$ cat config.mk
export PLATFORM = asap7
export DESIGN_NAME = fetch_ctrl
export DESIGN_NICKNAME = d
export VERILOG_FILES = /design/src/rtl/fetch_ctrl.sv
export SDC_FILE = /design/constraint.sdc
export NUM_CORES = 1
export LEC_CHECK = 0
export ABC_AREA = 1
export ABC_CLOCK_PERIOD_IN_PS = 200
export BUFFER_PORTS_ARGS = -buffer_cell BUFx4_ASAP7_75t_R
export CORE_MARGIN = 1.2
export CORE_UTILIZATION = 51
export CORNER = BC
export DETAILED_ROUTE_END_ITERATION = 16
export HOLD_SLACK_MARGIN = 2.0
export PLACE_DENSITY = 0.81
export SLEW_MARGIN = 25
export SYNTH_ARGS = -nofsm -noshare
export SYNTH_HDL_FRONTEND = slang
export SYNTH_SLANG_ARGS = --single-unit
$ cat constraint.sdc
# times in ps, capacitances in fF
create_clock -name clk -period 200 [get_ports clk]
set_input_delay 40 -clock clk [delete_from_list [all_inputs] [get_ports clk]]
set_output_delay 40 -clock clk [all_outputs]
set_load 1 [all_outputs]
$ cat src/rtl/fetch_ctrl.sv
// Fetch-stage sequencer: drives the PC load enable, runs the req/ack handshake with
// instruction memory, buffers one instruction for Decode and squashes it on redirects.
module fetch_ctrl #(
  parameter int unsigned WIDTH   = 8,
  parameter int unsigned IWIDTH  = 32,
  parameter int unsigned TIMEOUT = 16
) (
  input  logic              clk,
  input  logic              reset,
  input  logic [WIDTH-1:0]  PCF,
  input  logic              BranchTakenE,
  input  logic              PCSrcW,
  input  logic              StallD,
  input  logic              imem_ack,
  input  logic [IWIDTH-1:0] imem_rdata,
  output logic              imem_req,
  output logic [WIDTH-1:0]  imem_addr,
  output logic              enablePCFlipFlop,
  output logic [IWIDTH-1:0] InstrF,
  output logic              InstrValidF,
  output logic              FetchError
);

  localparam int unsigned     CntW    = $clog2(TIMEOUT);
  localparam logic [CntW-1:0] CntLast = CntW'(TIMEOUT - 1);

  typedef enum logic [2:0] {StBoot, StReq, StFull, StDrain, StError} state_e;

  state_e              state_q, state_d;
  logic [WIDTH-1:0]    addr_q, addr_d;
  logic [CntW-1:0]     wait_cnt_q, wait_cnt_d;
  logic [IWIDTH-1:0]   instr_q, instr_d;
  logic                valid_q, err_q;
  logic                redirect, timed_out, waiting;

  always_comb begin
    redirect         = BranchTakenE | PCSrcW;
    timed_out        = (wait_cnt_q == CntLast) && !imem_ack;
    state_d          = state_q;
    addr_d           = addr_q;
    instr_d          = instr_q;
    imem_req         = 1'b0;
    imem_addr        = '0;
    enablePCFlipFlop = 1'b0;

    unique case (state_q)
      StBoot: state_d = StReq;
      StReq: begin
        imem_req         = 1'b1;
        imem_addr        = PCF;
        addr_d           = PCF;
        enablePCFlipFlop = redirect | imem_ack;
        if (imem_ack) begin
          // Data accepted only when no redirect squashes it in the same cycle.
          if (!redirect) begin
            instr_d = imem_rdata;
            state_d = StFull;
          end
        end else if (timed_out) begin
          state_d = StError;
        end else if (redirect) begin
          state_d = StDrain;
        end
      end
      StFull: begin
        enablePCFlipFlop = redirect;
        if (redirect || !StallD) state_d = StReq;
      end
      StDrain: begin
        // Keep presenting the abandoned address until the memory retires it.
        imem_req         = 1'b1;
        imem_addr        = addr_q;
        enablePCFlipFlop = redirect;
        if (imem_ack)       state_d = StReq;
        else if (timed_out) state_d = StError;
      end
      StError: ;
      default: state_d = StBoot;
    endcase

    waiting    = (state_q == StReq) || (state_q == StDrain);
    wait_cnt_d = (waiting && (state_d == state_q) && !imem_ack) ? wait_cnt_q + 1'b1 : '0;
  end

  always_ff @(posedge clk) begin
    if (reset) begin
      state_q    <= StBoot;
      addr_q     <= '0;
      wait_cnt_q <= '0;
      instr_q    <= '0;
      valid_q    <= 1'b0;
      err_q      <= 1'b0;
    end else begin
      state_q    <= state_d;
      addr_q     <= addr_d;
      wait_cnt_q <= wait_cnt_d;
      instr_q    <= instr_d;
      valid_q    <= (state_d == StFull);
      err_q      <= (state_d == StError);
    end
  end

  assign InstrF      = instr_q;
  assign InstrValidF = valid_q;
  assign FetchError  = err_q;

endmodule
* Word-level counts from Yosys, hierarchy flattened
Index checks and enable logic that the tools add are counted.
Cells by class: add/subtract/negate cells 1, $mul 0, div/mod/pow operators 0, order comparisons 0, eq/ne operators 8, shifts and indexed selects 0, mux-type cells 11, bitwise operators 4, reduce and logical (&&, ||, !) cells 12
Operator list (number):
- $mux W3 | 7
- $pmux W8 S2 | 1
- $pmux W3 S5 | 1
- $eq A3 B2 Y1 const B | 3
- $eq A3 B3 Y1 const B | 2
- $reduce_or A2 Y1 | 3
- $add A4 B1 Y4 const B | 1
- $eq A4 B4 Y1 const B | 1
- $eq A3 B1 Y1 const B | 1
- $eq A3 B3 Y1 | 1
- $logic_and A1 B1 Y1 | 3
- $logic_not A3 Y1 | 1
- $reduce_and A3 Y1 | 1
- $logic_not A1 Y1 | 2
- $logic_or A1 B1 Y1 | 2
- $not A1 Y1 | 2
- $or A1 B1 Y1 | 2
- $pmux W1 S2 | 1
- $mux W1 | 1
Storage, ports and cells: bits in registers 49, latch bits 0, RAM bits 0, bits in read-only memories 0, bits of input ports 46, output and inout bits 44, logic and storage cells 42, memories 0

* Depth between registers and ports, before layout
Gate-level depths: netlist of the first run.
word-level depth 10, mapped depth 7, gate-level depth less buffers 7

* Least setup slack after synthesis of the first run
No wires, ideal clock.
kind register -> output, start register state_q[2], end output port imem_addr[0], arrival 131.9 ps, data required time 160.0 ps, path slack 28.1 ps, cell stages (with the launch flop) 6, path buffers 1, path through DFFHQNx1 -> INVx5 -> NOR2x2 -> BUFx3 -> AND3x1 -> AO21x1
On the way: cells in the longest elaborated chain, start to end 2, elaborated cells on any way between the ends 3, those cells by class eq/ne: 2; mux: 1
RTL lines:
- from (decl) | RTL line 29 | state_e state_q, state_d;
- from (signal assigned) | RTL line 87 | state_q <= StBoot;
- from (signal assigned) | RTL line 94 | state_q <= state_d;
- $eq A3 B2 Y1 or $eq A3 B1 Y1 (tied branches) | RTL line 46 | unique case (state_q)
- $pmux W8 S2 (*) | RTL line 46
- to (decl) | RTL line 17 | output logic [WIDTH-1:0] imem_addr,
Every way passes the cells marked *; elsewhere a longest branch is shown, timed or not.

* Final worst setup path of the first run
start register state_q[0], end output port imem_addr[7]
The elaborated chain is that of the path after synthesis.

==> out/metrics.cfg, run 1 <==
[status]
status=finished, violations left
failed_checks=setup timing

[drt]
drt_iter0_markers=41
drtPass1Iterations=2
wl_m2_um=280
totalWireLength_um=667
via_count=2420
antenna_left=0
drc_errors=0
m3_length_um=285
drt-vias-per-instance=5.83
wl_per_cell_um=1.61
m4_length_um=49

[global_route]
grt_usage=0.0752
overflow=0
grt_pass1_vias=2343
grt_pass1_wl_um=1070
grt_max_degree=30

[logic_synthesis]
synth.distinct_cells=26
ys_seq_elements=48
yosysTopAreaCell=DFFHQNx1
synth-main-ff-cell=DFFHQNx1
synth.top_cells.by_area=DFFHQNx1, OA211x2, NAND2x1
syn_area_um2=32.8
yosysMostFrequentCell=INVx1
postSynthCellCount=257
synth_common_cells=INVx1, DFFHQNx1, NAND2x1, OA211x2, NOR2x1
ys_seq_area_frac=0.426
synth-async-reset-ratio=0
synth_top_area_frac=0.426
postSynthAreaPerCell_um2=0.128
syn-num-nets=303
ys_warn_count=1

[timing]
timing.final.ws_setup_ps=-11.0
max_freq_ghz=4.74
skew_ps=4.25
holdWs_ps=9.32
tns_ps=-82.0
rsz0062_at_grt=true
min_period_over_period=1.05
tightest_slew_ps=50.0
setup_viol=9
fin_crit_ps=211
relSlewSlack=0.844
finalHoldViolCount=0
finalMaxSlewViolations=0

[placement]
dpl.cell_count=397
gp_congestion=0.537
place_area_um2=42.7
io_buffers=89
post-dp-hpwl_um=506

[clocking]
cts.sinks=48
ctsHtreeMaxLevel=2
numCtsBuffers=5
cts_tree=done
cts_buffer_depth=2
root_buffer=BUFx2
hold_buffers=0
clock_latency_ps=42
clk_pin_slew_ps=33

[finish]
diodes=0
nets=402
fin_cells=415
fillCellCount=315
synthToLayoutAreaGrowth_pct=36.9
design_area_um2=45.0
drive_gt1_frac=0.482

[power]
pwr-share-comb=0.198
sequentialPowerShare=0.505
power.leakage_nw=29.9
powerDensity_nw_per_um2=17200
power.internal_mw=0.580
power.share.switching=0.252
clockPowerShare=0.297
p_sw_mw=0.196
ir_drop_mv=4.30

[worst_hold_path]
min_path_type=in2reg

[worst_setup_path]
cp-end-kind=primary output
worstSetupStartpointType=flop
path_max_fanout=6
cp_slowest_cell=DFFHQNx2
path_cells=NOR2x2 > AND3x1 > AO21x1 > BUFx4f
cp.required_ps=160
r2r_setup_slack_ps=13
critPathKind=reg2out
cpPeakStageDelay_ps=60
crit_buf_inv=1
arrival_ps=171
cp_top_family=flip-flops

[floorplanning]
start_util=0.529
core-area_um2=62.2
ios=90
die-height_um=10.4
die_x_um=10.4
die-area_um2=109
rows=29

[run]
drv_cap=0

worst paths after layout:
check | to | start | cells past startpoint
min reg2reg | wait_cnt_q[3] | wait_cnt_q[3] | 1
min | state_q[1] | reset | 2
max reg2reg | InstrF[5] | state_q[2] | 7
max | imem_addr[7] | state_q[0] | 4
layout by cell type, fill, tap and decap left out, types with 4 or more instances in the layout:
| cell | count |
|---|---|
| BUFx4f | 9 |
| AOI21x1 | 7 |
| NAND2x1 | 38 |
| OA211x2 | 32 |
| INVx1 | 51 |
| OA21x2 | 9 |
| BUFx6f | 4 |
| BUFx4 | 80 |
| OAI21x1 | 4 |
| AO21x1 | 8 |
| DFFHQNx1 | 45 |
| BUFx2 | 5 |
| BUFx3 | 14 |
| AND3x1 | 10 |
| NOR2x1 | 15 |
state kept, by name, summed over array words and instances, names as in the netlist:
register	flops
state_q	3
wait_cnt_q	4
addr_q	8
InstrF	32
InstrValidF	1
through the flow:
step	power (mW)	utilization	setup WS [ps]
after floorplan	0.490	-	28.1
after global placement	0.551	0.688	7.34
after detailed placement	0.551	0.688	4.54
after CTS	0.776	0.718	-12.6
after global routing	0.795	0.724	-17.9
final	0.776	0.724	-11.0
logic make-up (layout without fill, tap and decap cells):
logic type / after synthesis / in the layout / share of synthesized area
and+or+nand+nor: 76 / 77 / 0.225
buffers and inverters: 70 / 169 / 0.130
xor gates and xnor gates: 2 / 2 / 0.00976
DFF: 48 / 48 / 0.426
AOI/OAI and AO/OA: 61 / 61 / 0.208
power by group through the flow:
stage	Clock (mW)	Sequential, mW	Combinational, mW
after floorplan	0	0.403	0.0873
after global placement	0	0.405	0.146
after detailed placement	0	0.405	0.147
after CTS	0.232	0.392	0.152
after global routing	0.241	0.393	0.161
final	0.230	0.392	0.154
cell type report:
class / count / area (µm²) / share of cell area
Multi-Input combinational cell: 140 / 14.8 / 0.330
Inverter: 54 / 2.46 / 0.0548
Clock buffer: 7 / 0.831 / 0.0185
Clock inverter: 1 / 0.102 / 0.00227
Sequential cell: 48 / 14.0 / 0.312
Timing Repair Buffer: 107 / 11.0 / 0.245
Tap cell: 58 / 1.69 / 0.0376
metal layers:
layer / vias to the layer above / GRT usage / share of wire
M2: 1216 / 0.170 / 0.42
M7: - / 0 / 0
M6: 0 / 0 / 0
M1: 1013 / - / -
M3: 140 / 0.134 / 0.43
M4: 51 / 0.0246 / 0.073
M5: 0 / 0.0423 / 0.076
timing repair:
action	in CTS	in global routing
setup endpoints to repair	10	9
setup buffers	6	3
pin swaps	9	6
gates resized for setup	15	3
gates cloned	1	0
Power figures use the tool's default switching activity.
==> run 2: changes to the inputs <==
CORE_UTILIZATION = 52   (was 51)
CTS_BUF_LIST = BUFx2_ASAP7_75t_R BUFx4_ASAP7_75t_R BUFx8_ASAP7_75t_R   (was not set)
PLACE_DENSITY = 0.83   (was 0.81)
RECOVER_POWER = 50   (was not set)
==> run 2 against run 1 <==
Against the previous run:
- the flow still finishes with violations (setup timing)
- critical endpoint unchanged
- clock skew down 0.73 ps
- critical path type unchanged
- global-route usage grew 0.51 points
- fmax decreased by 2.8%
- sequential share of layout area rose by 0.30 points
- non-clock buffer count grew 1
- largest power group unchanged
- worst setup slack lost 6.1 ps
- routed wire length increased by 3.0%
==> out/metrics.cfg, run 2 (synthesis gave the netlist of run 1 again) <==
[status]
status=finished, violations left
failed_checks=setup timing

[timing]
fin_crit_ps=217
setup_viol=9
min_period_over_period=1.09
finalHoldViolCount=0
finalMaxSlewViolations=0
relSlewSlack=0.860
max_freq_ghz=4.61
timing.final.ws_setup_ps=-17.1
tightest_slew_ps=44.8
skew_ps=3.52
rsz0062_at_grt=true

[power]
ir_drop_mv=4.67
power.leakage_nw=29.3
powerDensity_nw_per_um2=15900

[clocking]
clk_pin_slew_ps=30
cts.sinks=48
ctsHtreeMaxLevel=2
numCtsBuffers=5
root_buffer=BUFx2
cts_tree=done
cts_buffer_depth=2
clock_latency_ps=40

[floorplanning]
die-height_um=10.3
die-area_um2=107
core-area_um2=59.6
ios=90
rows=28
start_util=0.551
die_x_um=10.3

[worst_setup_path]
cp-end-kind=primary output
worstSetupStartpointType=flop
cp_top_family=flip-flops
r2r_setup_slack_ps=9
path_max_fanout=6
cp.required_ps=160
rr_startpoint=state_q[0]
path_cells=BUFx6f > NOR2x2 > AND3x1 > AO21x1 > BUFx4f
arrival_ps=177
cp_slowest_cell=DFFHQNx2
cpPeakStageDelay_ps=53
crit_buf_inv=2
critPathKind=reg2out
r2r.worst_path.cells=8
r2r_end=InstrF[13]

[finish]
multi_input_area_um2=14.7
nets=403
ff_latch_area_um2=14.0
final_cell_mix=BUFx4, INVx1, DFFHQNx1
diodes=0
design_area_um2=44.6
fin_cells=414
final_util=0.748
synthToLayoutAreaGrowth_pct=35.6
fillCellCount=315
largest_reg_flops=32
drive_gt1_frac=0.480
final_common_cell=BUFx4

[drt]
drt-vias-per-instance=6.02
drtPass1Iterations=2
via_count=2492
wl_per_cell_um=1.66
drc_errors=0
antenna_left=0
drt_iter0_markers=47
totalWireLength_um=687

[global_route]
grt_pass1_vias=2417
overflow=0
grt_pass1_wl_um=1130
grt_usage=0.0803
grt_max_degree=45

[placement]
post-dp-hpwl_um=518
io_buffers=89
dpl.cell_count=394
place_area_um2=42.5
gp_congestion=0.531

[worst_hold_path]
min_path_cells=2
min_from=reset
whs_endpoint=state_q[1]
min_path_type=in2reg

[run]
drv_cap=0

[run 2: cell types whose count changed in the layout (fill, tap and decap cells not counted), sizes merged]
cell,change
INV,+1
[run 2: per-stage QoR]
step                TNS, ps  setup slack [ps]  hold slack [ps]  power (mW)
floorplan                 0              28.1             36.4       0.490
finish                 -128             -17.1             13.6       0.709
global route           -180             -22.5             11.3       0.729
global placement          0              14.8             40.9       0.550
detailed placement        0              11.1             41.2       0.551
CTS                    -112             -13.6             12.1       0.710
[run 2: layer usage]
| metal | part of all wire | vias up | GRT usage | wire length (µm) |
|---|---|---|---|---|
| M1 | - | 1014 | - | - |
| M2 | 0.38 | 1245 | 0.178 | 264 |
| M3 | 0.46 | 175 | 0.151 | 316 |
| M4 | 0.079 | 58 | 0.0211 | 54 |
| M5 | 0.076 | 0 | 0.0425 | 52 |
| M6 | 0 | 0 | 0 | 0 |
| M7 | 0 | - | 0 | 0 |
[run 2: power breakdown]
group          internal (mW)  leakage (nW)  switching, mW
combinational         0.0954          21.0         0.0627
sequential             0.380          7.99         0.0113
clock                 0.0451         0.342          0.115
[run 2: final cells by class]
class,count,share of cell area
Clock inverter,2,0.00295
Multi-Input combinational cell,140,0.330
Inverter,54,0.0550
Sequential cell,48,0.315
Timing Repair Buffer,108,0.250
Tap cell,56,0.0366
Clock buffer,6,0.00982
[run 2: worst max-delay path by stage]
stage / from / end / cells after the start
4_1_cts: state_q[0] / imem_addr[6] / 5
3_5_place_dp: state_q[2] / state_q[1] / 7
5_1_grt: state_q[0] / imem_addr[7] / 5
2_1_floorplan: state_q[2] / imem_addr[0] / 5
6_report: state_q[0] / imem_addr[7] / 5
3_3_place_gp: state_q[2] / state_q[1] / 7
[run 2: repair_timing]
action | 4_1_cts | 5_1_grt
setup buffers | 9 | 2
pin swaps | 9 | 2
gates cloned | 1 | 0
endpoints found under the setup margin | 10 | 27
gates resized for setup | 13 | 4
hold buffers | 0 | 0
==> run 3: changes to the inputs <==
SKIP_CTS_REPAIR_TIMING = 1   (was not set)
==> run 3 against run 2 <==
Against the previous run:
- the run still ends with setup timing unresolved
- routed wire length rose by 0.87%
- critical path depth is the same
- worst setup slack worse by 1.0 ps
- total power shrank 0.15%
- critical endpoint unchanged
- largest cell class unchanged
==> out/metrics.cfg, run 3 (synthesis gave the netlist of run 1 again) <==
[global_route]
grt_pass1_vias=2324
grt_max_degree=45
overflow=0
grt_usage=0.0765
grt_pass1_wl_um=1080

[drt]
drt_iter0_markers=70
drc_errors=0
totalWireLength_um=693
wl_per_cell_um=1.67
drt-vias-per-instance=5.99
drtPass1Iterations=3
via_count=2484
antenna_left=0

[placement]
dpl.cell_count=394
post-dp-hpwl_um=518
io_buffers=89
gp_congestion=0.531

[worst_setup_path]
r2r.worst_path.cells=8
worstSetupStartpointType=flop
cp_slowest_cell=DFFHQNx2
path_cells=INVx5 > NOR2x2 > AND3x1 > AO21x1 > BUFx4f
arrival_ps=178
cpPeakStageDelay_ps=56
critPathKind=reg2out
cp.required_ps=160
path_max_fanout=6
cp-end-kind=primary output

[timing]
max_freq_ghz=4.58
relSlewSlack=0.853
holdWs_ps=13.6
min_period_over_period=1.09
skew_ps=3.61
tightest_slew_ps=46.9
setup_viol=9
fin_crit_ps=218
timing.final.ws_setup_ps=-18.1
tns_ps=-138
finalMaxSlewViolations=0
finalHoldViolCount=0
rsz0062_at_grt=true

[status]
status=finished, violations left
failed_checks=setup timing

[clocking]
clk_pin_slew_ps=30
cts.sinks=48
cts_tree=done
clock_latency_ps=41
numCtsBuffers=5
cts_buffer_depth=2
root_buffer=BUFx2
ctsHtreeMaxLevel=2

[floorplanning]
die_x_um=10.3
core-area_um2=59.6
start_util=0.551
die-height_um=10.3
ios=90
rows=28
die-area_um2=107

[finish]
largest_reg_flops=32
nets=404
drive_gt1_frac=0.485
ff_latch_area_um2=14.0
final_cell_mix=BUFx4, INVx1, DFFHQNx1
multi_input_area_um2=14.9
diodes=0
fillCellCount=303
final_util=0.752
synthToLayoutAreaGrowth_pct=36.4
fin_cells=415
final_common_cell=BUFx4

[run]
drv_cap=0

[power]
power.leakage_nw=29.8
powerDensity_nw_per_um2=15800
ir_drop_mv=4.82

[worst_hold_path]
min_path_cells=2
min_path_type=in2reg

run 3: per-layer routing:
metal	wire (µm)	up-vias	track usage
M4	52	58	0.0214
M2	267	1247	0.170
M7	0	-	0
M6	0	0	0
M1	-	1016	-
M5	52	0	0.0429
M3	320	163	0.141
run 3: critical path: cells and delay by family, from the launching register on:
kind | cells | cell delay (ps)
AND/OR/NAND/NOR | 2 | 34
AO/OA/AOI/OAI | 1 | 18
flip-flops | 1 | 56
buffers and inverters | 2 | 26
run 3: stage by stage:
stage,power [mW],worst slack (ps),area (µm²)
4_1_cts,0.701,-35.1,43.1
3_5_place_dp,0.551,11.1,42.5
3_3_place_gp,0.550,14.8,42.5
6_report,0.708,-18.1,44.8
2_1_floorplan,0.490,28.1,32.8
5_1_grt,0.728,-24.5,44.8
run 3: cell type report:
class	instances	area share
timing repair buffer	109	0.251
clock inverter	2	0.00293
inverter	54	0.0547
tap	56	0.0364
sequential	48	0.313
multi-input combinational	140	0.332
clock buffer	6	0.00976
run 3: final timing paths:
path / slack [ps] / to / start
min: 14 / state_q[1] / reset
min reg2reg: 42 / wait_cnt_q[3] / wait_cnt_q[3]
max: -18 / imem_addr[7] / state_q[2]
max reg2reg: 2 / InstrF[28] / state_q[2]
run 3: where the power goes:
part / total [mW] / internal, mW / switching (mW)
registers: 0.392 / 0.380 / 0.0118
clock network: 0.160 / 0.0451 / 0.115
logic: 0.156 / 0.0935 / 0.0624
total: 0.708 / 0.518 / 0.189
